--- config.mk ---
export PLATFORM = asap7
export DESIGN_NAME = hazard_scoreboard
export DESIGN_NICKNAME = d
export VERILOG_FILES = /design/src/rtl/hazard_scoreboard.sv
export SDC_FILE = /design/constraint.sdc
export NUM_CORES = 1
export LEC_CHECK = 0
export BUFFER_PORTS_ARGS = -buffer_cell BUFx3_ASAP7_75t_R
export CORE_ASPECT_RATIO = 1.5
export CORE_MARGIN = 0.5
export CORE_UTILIZATION = 55
export CORNER = WC
export DETAILED_ROUTE_END_ITERATION = 7
export GPL_ROUTABILITY_DRIVEN = 0
export PLACE_DENSITY = 0.88
export SETUP_SLACK_MARGIN = 10.0
export SLEW_MARGIN = 20
export SYNTH_ARGS = -nofsm -noshare
export SYNTH_HDL_FRONTEND = slang
export SYNTH_SLANG_ARGS = --single-unit
--- constraint.sdc ---
# times in ps, capacitances in fF
create_clock -name clk_i -period 585 [get_ports clk_i]
set_input_delay 58.5 -clock clk_i [delete_from_list [all_inputs] [get_ports clk_i]]
set_output_delay 58.5 -clock clk_i [all_outputs]
set_load 0.5 [all_outputs]
--- src/rtl/hazard_scoreboard.sv ---
`default_nettype none
// ============================================================================
// Module   : hazard_scoreboard
// Brief    : ID-stage per-register latency countdowns; raises RAW/WAW stalls.
// Revision : 1.0 - initial release
// ============================================================================
module hazard_scoreboard #(
    parameter int LOAD_LAT = 1,
    parameter int MUL_LAT  = 3,
    parameter int CNT_W    = 3
) (
    input  logic        clk_i,
    input  logic        rst_i,
    input  logic        valid_i,
    input  logic [4:0]  rs1_i,
    input  logic [4:0]  rs2_i,
    input  logic        rs1Use_i,
    input  logic        rs2Use_i,
    input  logic [4:0]  rd_i,
    input  logic        RegWrite_i,
    input  logic        MemRead_i,
    input  logic        MulDiv_i,
    input  logic        flush_i,
    output logic        stall_o,
    output logic        PCWrite_o,
    output logic        NoOp_o,
    output logic [31:0] pending_o,
    output logic [31:0] stallCount_o
);

    localparam logic [CNT_W-1:0] c_LOAD_LAT = CNT_W'(LOAD_LAT);
    localparam logic [CNT_W-1:0] c_MUL_LAT  = CNT_W'(MUL_LAT);
    localparam logic [CNT_W-1:0] c_CNT_ONE  = CNT_W'(1);

    logic [CNT_W-1:0] r_cnt_q [32];
    logic [CNT_W-1:0] w_cnt_d [32];
    logic [31:0]      r_stall_cnt_q;
    logic [31:0]      w_stall_cnt_d;
    logic [CNT_W-1:0] w_lat;
    logic             w_live;
    logic             w_raw;
    logic             w_waw;
    logic             w_stall;
    logic             w_issue;

    always_comb begin
        if (MulDiv_i) begin
            w_lat = c_MUL_LAT;
        end else if (MemRead_i) begin
            w_lat = c_LOAD_LAT;
        end else begin
            w_lat = '0;
        end
    end

    // Entry 0 is held at zero, so x0 never registers as a hazard.
    always_comb begin
        w_live  = valid_i && !flush_i;
        w_raw   = w_live && ((rs1Use_i && (rs1_i != 5'd0) && (r_cnt_q[rs1_i] != '0)) ||
                             (rs2Use_i && (rs2_i != 5'd0) && (r_cnt_q[rs2_i] != '0)));
        w_waw   = w_live && RegWrite_i && (rd_i != 5'd0) && (r_cnt_q[rd_i] > w_lat);
        w_stall = !rst_i && (w_raw || w_waw);
        w_issue = w_live && !w_stall;
    end

    always_comb begin
        for (int r = 0; r < 32; r++) begin
            w_cnt_d[r] = (r_cnt_q[r] != '0) ? (r_cnt_q[r] - c_CNT_ONE) : '0;
        end
        if (w_issue && RegWrite_i && (rd_i != 5'd0)) begin
            w_cnt_d[rd_i] = w_lat;
        end
        w_cnt_d[0] = '0;
    end

    always_comb begin
        w_stall_cnt_d = r_stall_cnt_q;
        if (w_stall && (r_stall_cnt_q != 32'hFFFF_FFFF)) begin
            w_stall_cnt_d = r_stall_cnt_q + 32'd1;
        end
    end

    always_ff @(posedge clk_i) begin
        if (rst_i) begin
            for (int r = 0; r < 32; r++) begin
                r_cnt_q[r] <= '0;
            end
            r_stall_cnt_q <= 32'd0;
        end else begin
            r_cnt_q       <= w_cnt_d;
            r_stall_cnt_q <= w_stall_cnt_d;
        end
    end

    always_comb begin
        for (int r = 0; r < 32; r++) begin
            pending_o[r] = (r_cnt_q[r] != '0);
        end
        pending_o[0] = 1'b0;
    end

    assign stall_o      = w_stall;
    assign PCWrite_o    = !w_stall;
    assign NoOp_o       = !rst_i && (w_stall || flush_i);
    assign stallCount_o = r_stall_cnt_q;

endmodule
`default_nettype wire

--- asap7_excerpts/config.mk ---
# Excerpt of asap7/config.mk
# The design's config.mk overrides what is set with ?=.
export DONT_USE_CELLS          = *x1p*_ASAP7* *xp*_ASAP7*
export DONT_USE_CELLS          += SDF* ICG*
export IO_PLACER_H             ?= M4
export IO_PLACER_V             ?= M5
export MIN_ROUTING_LAYER       ?= M2
export MIN_CLK_ROUTING_LAYER   ?= M4
export MAX_ROUTING_LAYER       ?= M7
--- asap7_excerpts/tech.lef ---
# Excerpt of asap7/lef/asap7_tech_1x_201209.lef
LAYER M2
  TYPE ROUTING ;
  DIRECTION HORIZONTAL ;
  WIDTH 0.018 ;
  PITCH 0.045 0.036 ;
END M2
LAYER M3
  TYPE ROUTING ;
  DIRECTION VERTICAL ;
  PITCH 0.036 ;
  WIDTH 0.018 ;
END M3
LAYER M4
  TYPE ROUTING ;
  DIRECTION HORIZONTAL ;
  PITCH 0.048 ;
  WIDTH 0.024 ;
END M4
LAYER M5
  TYPE ROUTING ;
  DIRECTION VERTICAL ;
  PITCH 0.048 ;
  WIDTH 0.024 ;
END M5
LAYER M6
  TYPE ROUTING ;
  DIRECTION HORIZONTAL ;
  PITCH 0.064 ;
  WIDTH 0.032 ;
END M6
LAYER M7
  TYPE ROUTING ;
  DIRECTION VERTICAL ;
  PITCH 0.064 ;
  WIDTH 0.032 ;
  TYPE ROUTING ;
  DIRECTION VERTICAL ;
END M7
# Excerpt of asap7/lef/asap7sc7p5t_28_R_1x_220121a.lef
SITE asap7sc7p5t
  CLASS CORE ;
  SIZE 0.054 BY 0.270 ;
END asap7sc7p5t
--- asap7_excerpts/setRC.tcl ---
# Excerpt of asap7/setRC.tcl
# kohm/um and fF/um, for estimates until the routed wires are extracted.
set_layer_rc -layer M2 -resistance 4.62311E-02 -capacitance 1.84542E-01
set_layer_rc -layer M3 -resistance 3.63251E-02 -capacitance 1.53955E-01
set_layer_rc -layer M4 -resistance 2.03083E-02 -capacitance 1.89434E-01
set_layer_rc -layer M5 -resistance 1.93005E-02 -capacitance 1.71593E-01
set_layer_rc -layer M6 -resistance 1.18619E-02 -capacitance 1.76146E-01
set_layer_rc -layer M7 -resistance 1.25311E-02 -capacitance 1.47030E-01
set_wire_rc -signal -resistance 3.23151E-02 -capacitance 1.73323E-01
set_wire_rc -clock -resistance 5.13971E-02 -capacitance 1.44549E-01
--- asap7_excerpts/cells.lib ---
/* Excerpt of the cell library that the flow read, with its values unchanged. It holds, for a
   selection of cell families, the type with the most total area after synthesis (run 1). Some cells
   of the worst setup path after layout (run 1) are included. Some of that path's arcs have their
   delay table, in full. Units and nominal conditions, the same in each file, are given once. Other
   cells, attributes and tables are omitted. */
/* asap7/lib/NLDM/asap7sc7p5t_INVBUF_RVT_SS_nldm_220122.lib.gz */
library (asap7sc7p5t_INVBUF_RVT_SS_nldm_211120) {
  delay_model : table_lookup;
  capacitive_load_unit (1,ff);
  leakage_power_unit : "1pW";
  time_unit : "1ps";
  voltage_unit : "1V";
  nom_temperature : 100;
  nom_voltage : 0.63;
  operating_conditions (PVT_0P63V_100C) {
    process : 1;
    temperature : 100;
    voltage : 0.63;
  }
  cell (INVx1_ASAP7_75t_R) {
    area : 0.04374;
    leakage_power () {
      value : 707.158;
    }
    pin (Y) {
      direction : output;
      function : "!A";
    }
    pin (A) {
      direction : input;
      capacitance : 0.578766;
    }
  }
}
/* asap7/lib/NLDM/asap7sc7p5t_OA_RVT_SS_nldm_211120.lib.gz */
library (asap7sc7p5t_OA_RVT_SS_nldm_211120) {
  lu_table_template (delay_template_7x7_x1) {
    variable_1 : input_net_transition;
    variable_2 : total_output_net_capacitance;
  }
  cell (OA211x2_ASAP7_75t_R) {
    area : 0.11664;
    leakage_power () {
      value : 2244.72;
    }
    pin (Y) {
      direction : output;
      function : "(A1 * B * C) + (A2 * B * C)";
      timing () {
        related_pin : "A2";
        timing_sense : positive_unate;
        timing_type : combinational;
        cell_fall (delay_template_7x7_x1) {
          index_1 ("5, 10, 20, 40, 80, 160, 320");
          index_2 ("1.44, 2.88, 5.76, 11.52, 23.04, 46.08, 92.16");
          values ( \
            "48.666, 54.7872, 64.5092, 80.645, 109.886, 166.202, 278.06", \
            "50.0065, 56.1222, 65.7965, 82.0525, 111.264, 167.607, 279.45", \
            "52.4528, 58.554, 68.2722, 84.5117, 113.744, 170.089, 281.951", \
            "58.2497, 64.3504, 74.0541, 90.2688, 119.549, 175.933, 287.756", \
            "70.5449, 76.6304, 86.3603, 102.518, 131.786, 188.052, 299.871", \
            "88.66, 95.2225, 105.325, 122.179, 151.641, 207.836, 319.654", \
            "113.472, 120.685, 131.54, 148.657, 179.026, 235.326, 346.927" \
          );
        }
      }
    }
    pin (A1) {
      direction : input;
      capacitance : 0.452518;
    }
    pin (A2) {
      direction : input;
      capacitance : 0.481403;
    }
    pin (B) {
      direction : input;
      capacitance : 0.364942;
    }
    pin (C) {
      direction : input;
      capacitance : 0.375156;
    }
  }
}
/* asap7/lib/NLDM/asap7sc7p5t_SEQ_RVT_SS_nldm_220123.lib */
library (asap7sc7p5t_SEQ_RVT_SS_nldm_220123) {
  cell (DFFHQNx1_ASAP7_75t_R) {
    area : 0.2916;
    leakage_power () {
      value : 3148.24;
    }
    pin (QN) {
      direction : output;
      function : "IQN";
    }
    pin (CLK) {
      direction : input;
      capacitance : 0.446638;
    }
    pin (D) {
      direction : input;
      capacitance : 0.524726;
    }
    ff (IQN,IQNN) {
      clocked_on : "CLK";
      next_state : "!D";
    }
  }
}
/* asap7/lib/NLDM/asap7sc7p5t_SIMPLE_RVT_SS_nldm_211120.lib.gz */
library (asap7sc7p5t_SIMPLE_RVT_SS_nldm_211120) {
  lu_table_template (delay_template_7x7_x1) {
    variable_1 : input_net_transition;
    variable_2 : total_output_net_capacitance;
  }
  cell (AND3x1_ASAP7_75t_R) {
    area : 0.08748;
    leakage_power () {
      value : 1507.8;
    }
    pin (Y) {
      direction : output;
      function : "(A * B * C)";
    }
    pin (A) {
      direction : input;
      capacitance : 0.548668;
    }
    pin (B) {
      direction : input;
      capacitance : 0.511133;
    }
    pin (C) {
      direction : input;
      capacitance : 0.510343;
    }
  }
  cell (NAND2x1_ASAP7_75t_R) {
    area : 0.08748;
    leakage_power () {
      value : 1019.9;
    }
    pin (Y) {
      direction : output;
      function : "(!A) + (!B)";
    }
    pin (A) {
      direction : input;
      capacitance : 0.924899;
    }
    pin (B) {
      direction : input;
      capacitance : 0.924444;
    }
  }
  cell (NAND2x2_ASAP7_75t_R) {
    area : 0.1458;
    pin (Y) {
      direction : output;
      function : "(!A) + (!B)";
      timing () {
        related_pin : "A";
        timing_sense : negative_unate;
        timing_type : combinational;
        cell_fall (delay_template_7x7_x1) {
          index_1 ("5, 10, 20, 40, 80, 160, 320");
          index_2 ("1.44, 2.88, 5.76, 11.52, 23.04, 46.08, 92.16");
          values ( \
            "10.3415, 13.5526, 19.9068, 32.5684, 57.8517, 108.4, 209.45", \
            "11.9197, 15.1628, 21.5337, 34.2076, 59.4961, 110.036, 211.097", \
            "14.4931, 17.9546, 24.353, 37.0428, 62.3355, 112.922, 213.964", \
            "18.0877, 22.2711, 29.5477, 42.3954, 67.8108, 118.334, 219.322", \
            "22.9801, 28.4405, 37.457, 52.4143, 78.4408, 128.846, 230.238", \
            "28.4768, 36.2858, 48.2691, 67.5637, 97.9815, 150.687, 251.594", \
            "33.2281, 44.5056, 62.0532, 88.3491, 127.489, 189.417, 294.918" \
          );
        }
      }
    }
    pin (A) {
      direction : input;
      capacitance : 1.79122;
    }
    pin (B) {
      direction : input;
      capacitance : 1.91095;
    }
  }
}
# Cells and area after synthesis (run 1), for the excerpt's cell types
# synth_cell_usage
lib_cell	n	area_um2
DFFHQNx1	125	36.450
OA211x2	111	12.947
AND3x1	100	8.748
NAND2x1	84	7.348
INVx1	156	6.823
NAND2x2	1	0.146
other types (36)	595	60.580
all cells	1172	133.042

# Slew, load and delay along the final worst setup path (run 1)
# Loads are pin plus wire capacitance. Wire resistance can move a delay away from a plain table lookup.
# layout_launch
kind	reg2out
launch_clock_arrival_ps	128.8
# layout_arcs
lib_cell	arc	edge_in_out	wire_delay_in_ps	input_slew_ps	load_fF	cell_delay_ps
DFFHQNx1	CLK to QN	rise to rise	0.0	22.8	1.28	81.2
BUFx3	A to Y	rise to rise	0.1	36.1	1.22	32.0
INVx2	A to Y	rise to fall	0.1	13.2	1.31	10.1
OR3x1	B to Y	fall to fall	0.1	9.9	1.82	51.3
OA211x2	A2 to Y	fall to fall	0.2	30.4	0.99	53.5
OR5x1	A to Y	fall to fall	0.1	21.7	0.52	59.1
OA211x2	B to Y	fall to fall	0.0	23.3	2.63	63.7
AOI22x1	B1 to Y	fall to rise	0.6	30.7	2.73	37.7
NAND2x2	A to Y	rise to fall	0.3	55.6	1.60	20.5
AND2x4	A to Y	fall to fall	0.1	19.3	2.07	32.2
BUFx6f	A to Y	fall to fall	0.2	13.2	1.53	24.8
AO21x1	B to Y	fall to fall	0.2	9.9	0.96	34.0
BUFx3	A to Y	fall to fall	0.1	18.0	0.82	27.9
# layout_capture
arrival_time_ps	659.0
required_time_ps	526.5
setup_slack_ps	-132.5

==> results.sh, run 1 <==
export IMPL_die_area_um2=275
export IMPL_grt_pass1_vias=11700
export IMPL_place_ws_ps=-83.4
export IMPL_grt_start_max_net_pins=118
export IMPL_relSlewSlack=0.619
export IMPL_fin_crit_ps=718
export IMPL_synth_warnings=1
export IMPL_drv_slew=0
export IMPL_num_fill_cells=913
export IMPL_io_pins=91
export IMPL_max_stage_delay_ps=81
export IMPL_yosys_area_top_type="DFFHQNx1"
export IMPL_die_h_um=20.0
export IMPL_drc=0
export IMPL_regToRegStartpoint="r_cnt_q[85]"
export IMPL_fin_nets=1494
export IMPL_hold_violations=0
export IMPL_cts_buffers_inserted=17
export IMPL_vias_per_cell=7.99
export IMPL_dpl_hpwl_um=2760
export IMPL_syn_avg_cell_area_um2=0.114
export IMPL_worst_pin_slew_ps=122
export IMPL_cts_sinks=125
export IMPL_skew_ps=9.04
export IMPL_fin_crit_sh=1.23
export IMPL_clk_pin_slew_worst_paths_ps=23
export IMPL_fmax_mhz=1390
export IMPL_yosysSeqAreaShare=0.274
export IMPL_antenna_left=0
export IMPL_cp_arrival_ps=659
export IMPL_io_buffers=89
export IMPL_required_ps=527
export IMPL_synthDistinctLibCells=42
export IMPL_setup_slack_ps=-133
export IMPL_use_m4=0.0367
export IMPL_drive_gt1_frac=0.472
export IMPL_core_um2=239
export IMPL_htreeDepth=4
export IMPL_clkLatencyLatePin_ps=129
export IMPL_crit_path_cell_trace="BUFx3 > INVx2 > OR3x1 > OA211x2 > OR5x1 > OA211x2 > AOI22x1 > NAND2x2 > AND2x4 > BUFx6f > AO21x1 > BUFx3"
export IMPL_ys_flop_type="DFFHQNx1"
export IMPL_area_growth_pct=26.2
export IMPL_floorplan_initialDensity=0.557
export IMPL_failed_checks="negative setup slack"
export IMPL_p_per_area_nw_per_um2=3140
export IMPL_use_m3=0.395
export IMPL_grt_pass1_wl_um=5840
export IMPL_leakagePower_uw=2.66
export IMPL_hold_class="in -> reg"
export IMPL_critical_path_startpoint="r_cnt_q[85]"
export IMPL_synthesis_nets=1196
export IMPL_wl_per_cell_um=2.50
export IMPL_grt_usage=0.168
export IMPL_routed_wl_um=4050
export IMPL_hp_start="rst_i"
export IMPL_grt_overflow=0
export IMPL_yosys_top_cells_count="INVx1, DFFHQNx1, OA211x2, AND3x1, BUFx2"
export IMPL_start_kind="flop"
export IMPL_syn_instance_count=1172
export IMPL_synth_most_common_cell="INVx1"
export IMPL_drt_iter0_markers=365
export IMPL_ys_ff_latch=125
export IMPL_worstPathMaxFanout=2
export IMPL_rsz0062_at_grt="true"
export IMPL_die_x_um=13.7
export IMPL_cts_root_buffer="BUFx4"
export IMPL_maxCapViolCount=0
export IMPL_status="finished with violations"
export IMPL_synthTopCellsByArea="DFFHQNx1, OA211x2, AND3x1, NAND2x1, INVx1"
export IMPL_setup_violations=97
export IMPL_synthArstFlopShare=0
export IMPL_endpoint_kind="primary output"
export IMPL_grt_busiest_layer="M3"
export IMPL_peakVddDrop_mv=1.89
export IMPL_yosysTopAreaCellShare=0.274
export IMPL_dp_cells=1544
export IMPL_clock_path_buffers=2
export IMPL_fin_cells=1623
export IMPL_insertedDiodeCount=0
export IMPL_vias=13000
export IMPL_cts_tree="done"
export IMPL_worstSetupPathType="reg -> out"
export IMPL_syn_cell_area_um2=133
export IMPL_num_rows=70
export IMPL_drt_first_pass_iters=4
export IMPL_gr_usage_m2=0.301
export IMPL_slowest_stage="DFFHQNx1"
[power by group]
part	leakage [uW]	internal, uW	switching (uW)
clock network	0.121	159	87.3
registers	0.313	201	0.495
logic	2.23	35.7	42.7
total	2.66	395	130
[worst paths after layout]
path | end | slack, ps | depth (start not counted)
max | NoOp_o | -133 | 12
min | stallCount_o[31] | 14 | 3
max reg2reg | r_cnt_q[37] | -101 | 15
min reg2reg | stallCount_o[18] | 96 | 1
[stage by stage]
stage | total power (uW) | TNS, ps | util | cell area [um^2] | hold slack [ps]
after detailed placement | 279 | -6390 | 0.653 | 156 | 89.2
after global placement | 278 | -5719 | 0.653 | 156 | 87.8
final | 528 | -5903 | 0.703 | 168 | 14.2
after CTS | 520 | -3612 | 0.696 | 166 | 3.45
after global routing | 535 | -6783 | 0.703 | 168 | 8.69
after floorplan | 260 | -2179 | - | 135 | 82.1
[routing by layer]
metal / routed length, um / part of all wire
M2: 1070 / 0.26
M3: 2220 / 0.55
M4: 500 / 0.12
M5: 255 / 0.063
M6: 0 / 0
M7: 1 / 0.00025
[state kept, by name (all words and copies together) (netlist names)]
signal        cells
r_cnt_q          93
stallCount_o     32
[logic make-up after synthesis]
group,after synthesis,synth area share
AOI/OAI and AO/OA,316,0.278
other,1,0.000329
DFF,125,0.274
buffers and inverters,310,0.151
and+or+nand+nor,420,0.296
[critical path: cells and delay by family (launching register included)]
kind | cells | cell delay [ps]
simple gates | 4 | 163
compound gates | 4 | 189
buf+inv | 4 | 95
flops | 1 | 81
[layout make-up]
cell class,count,area (um^2),area share
Sequential cell,125,36.5,0.217
Clock inverter,5,0.394,0.00234
Timing Repair Buffer,425,36.8,0.219
Tap cell,140,4.08,0.0243
Tie cell,1,0.0437,0.000260
Clock buffer,27,5.58,0.0332
Inverter,162,7.29,0.0434
Multi-Input combinational cell,736,77.1,0.459
Timing Repair inverter,2,0.175,0.00104
[placed cells by master (no fill, tap or decap), drive strengths merged]
cell,instances
AND2,43
AND3,100
AND4,28
AND5,2
AO21,60
AO211,2
AO22,2
AO221,27
AO31,4
AO32,13
AO33,1
AOI21,1
AOI211,6
AOI22,4
BUF,452
DFFHQN,125
INV,169
NAND2,85
NAND3,10
NOR2,43
NOR3,5
OA21,33
OA211,111
OA22,1
OA31,2
OA33,2
OAI21,45
OAI22,2
OR2,22
OR3,44
OR4,25
OR5,13
TIELO,1
[timing repair]
item,in CTS,in global routing
hold buffers,1,1
setup endpoints to repair,97,97
resized for setup,54,7
pin swaps,26,1
endpoints found under the hold margin,1,2
setup buffers,22,12
gates cloned,8,1
Power figures use the tool's default switching activity.
==> run 2: changes to the inputs <==
--- a/config.mk
+++ b/config.mk
@@ -7,11 +7,12 @@
 export LEC_CHECK = 0
 export BUFFER_PORTS_ARGS = -buffer_cell BUFx3_ASAP7_75t_R
 export CORE_ASPECT_RATIO = 1.5
-export CORE_MARGIN = 0.5
+export CORE_MARGIN = 1
 export CORE_UTILIZATION = 55
 export CORNER = WC
 export DETAILED_ROUTE_END_ITERATION = 7
 export GPL_ROUTABILITY_DRIVEN = 0
+export MAX_ROUTING_LAYER = M5
 export PLACE_DENSITY = 0.88
 export SETUP_SLACK_MARGIN = 10.0
 export SLEW_MARGIN = 20
==> run 2 against run 1 <==
  * The run still ends with negative setup slack unresolved
  * Combinational power grew 1%
  * Core utilization increased by 0.46 points
  * Clock power is 16% lower
  * Sequential cell count did not move
  * Wire length increased by 5.6%
  * Largest cell class unchanged
  * Hold slack improved by 17 ps
==> results.sh, run 2 (synthesized netlist as in run 1, its figures left out) <==
export IMPL_mostFrequentLayoutCell="BUFx2"
export IMPL_drt_first_pass_iters=4
export IMPL_antenna_left=0
export IMPL_num_fill_cells=921
export IMPL_drc=0
export IMPL_rsz0062_at_grt="true"
export IMPL_crit_path_cell_trace="BUFx3 > NOR2x1 > AO21x1 > AO32x1 > OR5x1 > OAI21x1 > AND4x1 > BUFx6f > NAND2x2 > AND2x4 > BUFx6f > AO21x1 > BUFx3"
export IMPL_area_growth_pct=27.1
export IMPL_fin_crit_ps=743
export IMPL_clkLatencyLatePin_ps=129
export IMPL_die_h_um=21.0
export IMPL_power_uw=489
export IMPL_status="finished with violations"
export IMPL_routed_wl_um=4280
export IMPL_insertedDiodeCount=0
export IMPL_worstSetupPathType="reg -> out"
export IMPL_die_x_um=14.7
export IMPL_wl_per_cell_um=2.62
export IMPL_grt_start_max_net_pins=118
export IMPL_hp_start="MemRead_i"
export IMPL_cts_tree="done"
export IMPL_maxCapViolCount=0
export IMPL_r2r_cells=18
export IMPL_cts_root_buffer="BUFx4"
export IMPL_cp_num_buf_inv=4
export IMPL_setup_violations=97
export IMPL_fmax_mhz=1350
export IMPL_clock_path_buffers=2
export IMPL_endpoint_kind="primary output"
export IMPL_peakVddDrop_mv=1.66
export IMPL_cts_sinks=125
export IMPL_io_buffers=89
export IMPL_whs_ps=30.8
export IMPL_io_pins=91
export IMPL_top_register="r_cnt_q"
export IMPL_failed_checks="negative setup slack"
export IMPL_num_rows=70
export IMPL_hold_class="in -> reg"
export IMPL_reg2reg_slack_ps=-126
export IMPL_largest_register_ff_count=93
export IMPL_hold_path_cell_count=4
export IMPL_fin_nets=1507
export IMPL_vias_per_cell=7.99
export IMPL_cp_arrival_ps=685
export IMPL_die_area_um2=309
export IMPL_cts_buffers_inserted=17
export IMPL_drt_iter0_markers=361
export IMPL_layout_common_cells="BUFx2, INVx1, BUFx3, DFFHQNx1, OA211x2"
export IMPL_htreeDepth=4
export IMPL_grt_overflow=0
export IMPL_dpl_hpwl_um=2850
export IMPL_drive_gt1_frac=0.476
export IMPL_core_um2=239
export IMPL_skew_ps=9.76
export IMPL_leakagePower_uw=2.72
export IMPL_max_stage_delay_ps=91
export IMPL_worstPathMaxFanout=3
export IMPL_grt_usage=0.207
export IMPL_required_ps=527
export IMPL_relSlewSlack=0.240
export IMPL_min_to="r_cnt_q[36]"
export IMPL_drv_slew=0
export IMPL_fin_crit_sh=1.27
export IMPL_r2r_end="stallCount_o[7]"
export IMPL_vias=13100
export IMPL_p_per_area_nw_per_um2=2890
export IMPL_start_kind="flop"
export IMPL_crit_cells=13
export IMPL_grt_pass1_wl_um=6090
export IMPL_hold_violations=0
export IMPL_worst_pin_slew_ps=243
export IMPL_floorplan_initialDensity=0.557
export IMPL_path_delay_family="simple AND/OR/NAND/NOR gates"
export IMPL_slowest_stage="DFFHQNx1"
export IMPL_setup_slack_ps=-158
export IMPL_regToRegStartpoint="r_cnt_q[70]"
export IMPL_grt_pass1_vias=11900
export IMPL_clk_pin_slew_worst_paths_ps=22
## run 2: cell count changes in the layout (fill, tap and decap cells not counted), sizes merged
cell | before | now
INV | 169 | 167
BUF | 452 | 466
## run 2: timing repair
| item | CTS | global route |
|---|---|---|
| pin swaps | 33 | 25 |
| setup buffers | 32 | 20 |
| hold endpoints to repair | 0 | 1 |
| hold buffers | 0 | 1 |
| resized for setup | 70 | 28 |
| setup endpoints to repair | 96 | 97 |
| gates cloned | 9 | 0 |
## run 2: metal layers
metal  part of all wire  up-vias  wire (um)  track usage
M1                    -     4683          -            -
M2                 0.26     6807       1120        0.289
M3                 0.54     1322       2300        0.368
M4                 0.13      257        556       0.0382
M5                0.071        0        303       0.0682
M6                    0        0          0            -
M7                    0        -          0            -
## run 2: final cells by class
class	count	area, um^2	area share
Timing Repair Buffer	439	39.0	0.231
Multi-Input combinational cell	736	77.1	0.456
Inverter	162	7.29	0.0431
Timing Repair inverter	1	0.117	0.000690
Tie cell	1	0.0437	0.000259
Clock buffer	27	4.62	0.0273
Clock inverter	4	0.292	0.00172
Sequential cell	125	36.5	0.216
Tap cell	140	4.08	0.0241
## run 2: worst reg2reg max path, stage by stage, from the launching register on
cell and delay [ps]:
DFFHQNx1 91, BUFx3 38, NOR2x1 16, AO21x1 35
AO32x1 45, OR5x1 76, OAI21x1 23, AND4x1 57
BUFx6f 33, NAND2x2 16, AND2x4 38, BUFx6f 32
BUFx6f 27, BUFx6f 24, BUFx6f 26, INVx6 17
BUFx6f 27, OAI21x1 13, OA211x2 62
## run 2: worst max path at each step
stage,from,end,slack (ps)
after CTS,r_cnt_q[71],NoOp_o,-140
after floorplan,r_cnt_q[84],stallCount_o[17],-58
after global routing,r_cnt_q[25],NoOp_o,-172
final,r_cnt_q[70],NoOp_o,-158
after detailed placement,rd_i[1],stallCount_o[29],-81
after global placement,rd_i[1],stallCount_o[29],-76
## run 2: through the flow
stage / setup slack (ps) / setup TNS (ps) / instance area, um^2 / std cells / utilization
2_1_floorplan: -57.8 / -2179 / 135 / 1172 / -
3_3_place_gp: -76.1 / -4714 / 156 / 1546 / 0.654
3_5_place_dp: -81.0 / -5265 / 156 / 1546 / 0.654
4_1_cts: -140 / -3958 / 167 / 1618 / 0.699
5_1_grt: -172 / -6769 / 169 / 1635 / 0.708
6_report: -158 / -6065 / 169 / 1635 / 0.708
## run 2: power by group
group	leakage (uW)	internal, uW	switching (uW)	total [uW]
clock	0.0959	126	80.3	206
sequential	0.313	201	0.460	201
combinational	2.31	36.6	43.0	81.9
==> run 3: changes to the inputs <==
--- a/config.mk
+++ b/config.mk
@@ -8,12 +8,12 @@
 export BUFFER_PORTS_ARGS = -buffer_cell BUFx3_ASAP7_75t_R
 export CORE_ASPECT_RATIO = 1.5
 export CORE_MARGIN = 1
-export CORE_UTILIZATION = 55
+export CORE_UTILIZATION = 45
 export CORNER = WC
 export DETAILED_ROUTE_END_ITERATION = 7
 export GPL_ROUTABILITY_DRIVEN = 0
 export MAX_ROUTING_LAYER = M5
-export PLACE_DENSITY = 0.88
+export PLACE_DENSITY = 0.76
 export SETUP_SLACK_MARGIN = 10.0
 export SLEW_MARGIN = 20
 export SYNTH_ARGS = -nofsm -noshare
==> run 3 against run 2 <==
  * The run still ends with negative setup slack unresolved
  * Wire length fell by 7.3%
  * Final cell count grew 1.0%
  * Maximum frequency up 4.3%
  * Count of clock-buffer cells in the layout unchanged
  * Hold slack worse by 8.6 ps
  * Power rose by 2.0%
  * Largest cell class unchanged
==> results.sh, run 3 (synthesized netlist as in run 1, its figures left out) <==
export IMPL_leakagePower_uw=2.77
export IMPL_cts_tree="done"
export IMPL_p_int_uw=373
export IMPL_clkLatencyLatePin_ps=132
export IMPL_crit_path_cell_trace="BUFx3 > NOR2x1 > AO21x1 > AO32x1 > OR5x1 > OAI21x1 > AND4x1 > BUFx6f > NAND2x2 > AND2x4 > AO21x1 > BUFx3"
export IMPL_grt_start_max_net_pins=118
export IMPL_p_comb_frac=0.168
export IMPL_mostFrequentLayoutCell="BUFx2"
export IMPL_peakVddDrop_mv=1.26
export IMPL_r2r_cells=17
export IMPL_status="finished with violations"
export IMPL_reg2reg_slack_ps=-87
export IMPL_cts_sinks=125
export IMPL_drt_iter0_markers=314
export IMPL_worstPathMaxFanout=3
export IMPL_hold_class="in -> reg"
export IMPL_r2r_end="stallCount_o[26]"
export IMPL_grt_usage=0.161
export IMPL_hold_violations=0
export IMPL_io_pins=91
export IMPL_design_area_um2=171
export IMPL_die_x_um=16.0
export IMPL_htreeDepth=4
export IMPL_slowest_stage="DFFHQNx1"
export IMPL_drive_gt1_frac=0.479
export IMPL_required_ps=527
export IMPL_cts_root_buffer="BUFx4"
export IMPL_area_growth_pct=28.6
export IMPL_pwr_share_seq=0.404
export IMPL_worstSetupPathType="reg -> out"
export IMPL_fin_crit_sh=1.22
export IMPL_core_um2=291
export IMPL_grt_overflow=0
export IMPL_wl_per_cell_um=2.40
export IMPL_critical_path_startpoint="r_cnt_q[70]"
export IMPL_maxCapViolCount=0
export IMPL_min_to="r_cnt_q[17]"
export IMPL_vias=12500
export IMPL_relSlewSlack=0.171
export IMPL_fmax_mhz=1400
export IMPL_wl_m2_um=1220
export IMPL_cts_buffers_inserted=17
export IMPL_m4_length_um=408
export IMPL_dr_wl_m3_um=2160
export IMPL_skew_ps=12.2
export IMPL_antenna_left=0
export IMPL_io_buffers=89
export IMPL_setup_slack_ps=-127
export IMPL_die_h_um=23.1
export IMPL_failed_checks="negative setup slack"
export IMPL_worst_pin_slew_ps=265
export IMPL_endpoint_kind="primary output"
export IMPL_start_kind="flop"
export IMPL_max_stage_delay_ps=96
export IMPL_power_uw=499
export IMPL_drv_slew=0
export IMPL_clk_pin_slew_worst_paths_ps=22
export IMPL_fin_util=0.588
export IMPL_hold_path_cell_count=5
export IMPL_num_fill_cells=1435
export IMPL_top_register="r_cnt_q"
export IMPL_drt_first_pass_iters=5
export IMPL_switchingPower_uw=123
export IMPL_whs_ps=22.2
export IMPL_fin_nets=1511
export IMPL_largest_register_ff_count=93
export IMPL_finalSetupTns_ps=-6526
export IMPL_num_rows=77
export IMPL_insertedDiodeCount=0
export IMPL_clock_path_buffers=2
export IMPL_hp_start="rst_i"
export IMPL_p_clk_frac=0.429
export IMPL_grt_pass1_wl_um=5790
export IMPL_floorplan_initialDensity=0.458
export IMPL_placed_area_um2=156
export IMPL_dpl_hpwl_um=2860
export IMPL_p_per_area_nw_per_um2=2920
export IMPL_vias_per_cell=7.57
export IMPL_layout_common_cells="BUFx2, INVx1, BUFx3, DFFHQNx1, OA211x2"
export IMPL_die_area_um2=370
export IMPL_fin_crit_ps=712
export IMPL_regToRegStartpoint="r_cnt_q[70]"
export IMPL_grt_pass1_vias=11400
export IMPL_cp_arrival_ps=654
export IMPL_drc=0
export IMPL_routed_wl_um=3960
export IMPL_setup_violations=97
export IMPL_swShare=0.247
export IMPL_rsz0062_at_grt="true"
## run 3: changes by cell type in the layout (fill, tap and decap cells not counted), sizes merged
cell	before	now
INV	167	165
BUF	466	470
OA31	2	3
## run 3: layout make-up
type | instances | area (um^2) | area share
tie | 1 | 0.0437 | 0.000256
timing repair buffer | 443 | 40.4 | 0.236
clock buffer | 27 | 4.88 | 0.0285
multi-input combinational | 737 | 77.3 | 0.452
clock inverter | 3 | 0.219 | 0.00128
inverter | 162 | 7.32 | 0.0428
sequential | 125 | 36.5 | 0.213
tap | 154 | 4.49 | 0.0262
## run 3: per-stage QoR
step / instances / setup slack [ps]
final: 1652 / -127
after floorplan: 1172 / -57.8
after global placement: 1561 / -73.5
after detailed placement: 1561 / -72.5
after CTS: 1626 / -123
after global routing: 1652 / -143
## run 3: per-layer routing
layer | track usage | share of wire
M6 | - | 0
M2 | 0.238 | 0.31
M5 | 0.0410 | 0.045
M4 | 0.0259 | 0.10
M7 | - | 0
M3 | 0.289 | 0.54
## run 3: power by group through the flow
stage	Combinational, uW	Clock (uW)	Sequential, uW
after floorplan	51.4	0	208
after global placement	70.2	0	208
after detailed placement	70.5	0	208
after CTS	76.4	214	201
after global routing	85.9	222	201
final	83.8	214	201
## run 3: worst max path at each step
stage	end	cells after the start
4_1_cts	NoOp_o	12
5_1_grt	NoOp_o	12
6_report	NoOp_o	12
3_3_place_gp	stallCount_o[6]	15
2_1_floorplan	stallCount_o[17]	14
3_5_place_dp	stallCount_o[9]	15
## run 3: worst max-delay path: cells and delay by family (launching register included)
| kind | cells | cell delay [ps] |
|---|---|---|
| and+or+nand+nor | 5 | 190 |
| buffers and inverters | 3 | 100 |
| AOI/OAI and AO/OA | 4 | 137 |
| DFF | 1 | 96 |
## run 3: what timing repair did
| action | CTS | global route |
|---|---|---|
| endpoints found under the hold margin | 4 | 1 |
| setup endpoints to repair | 97 | 97 |
| hold buffers | 3 | 1 |
| cloned | 6 | 4 |
| gates resized for setup | 47 | 55 |
| setup buffers | 26 | 21 |
| pin swaps | 22 | 30 |
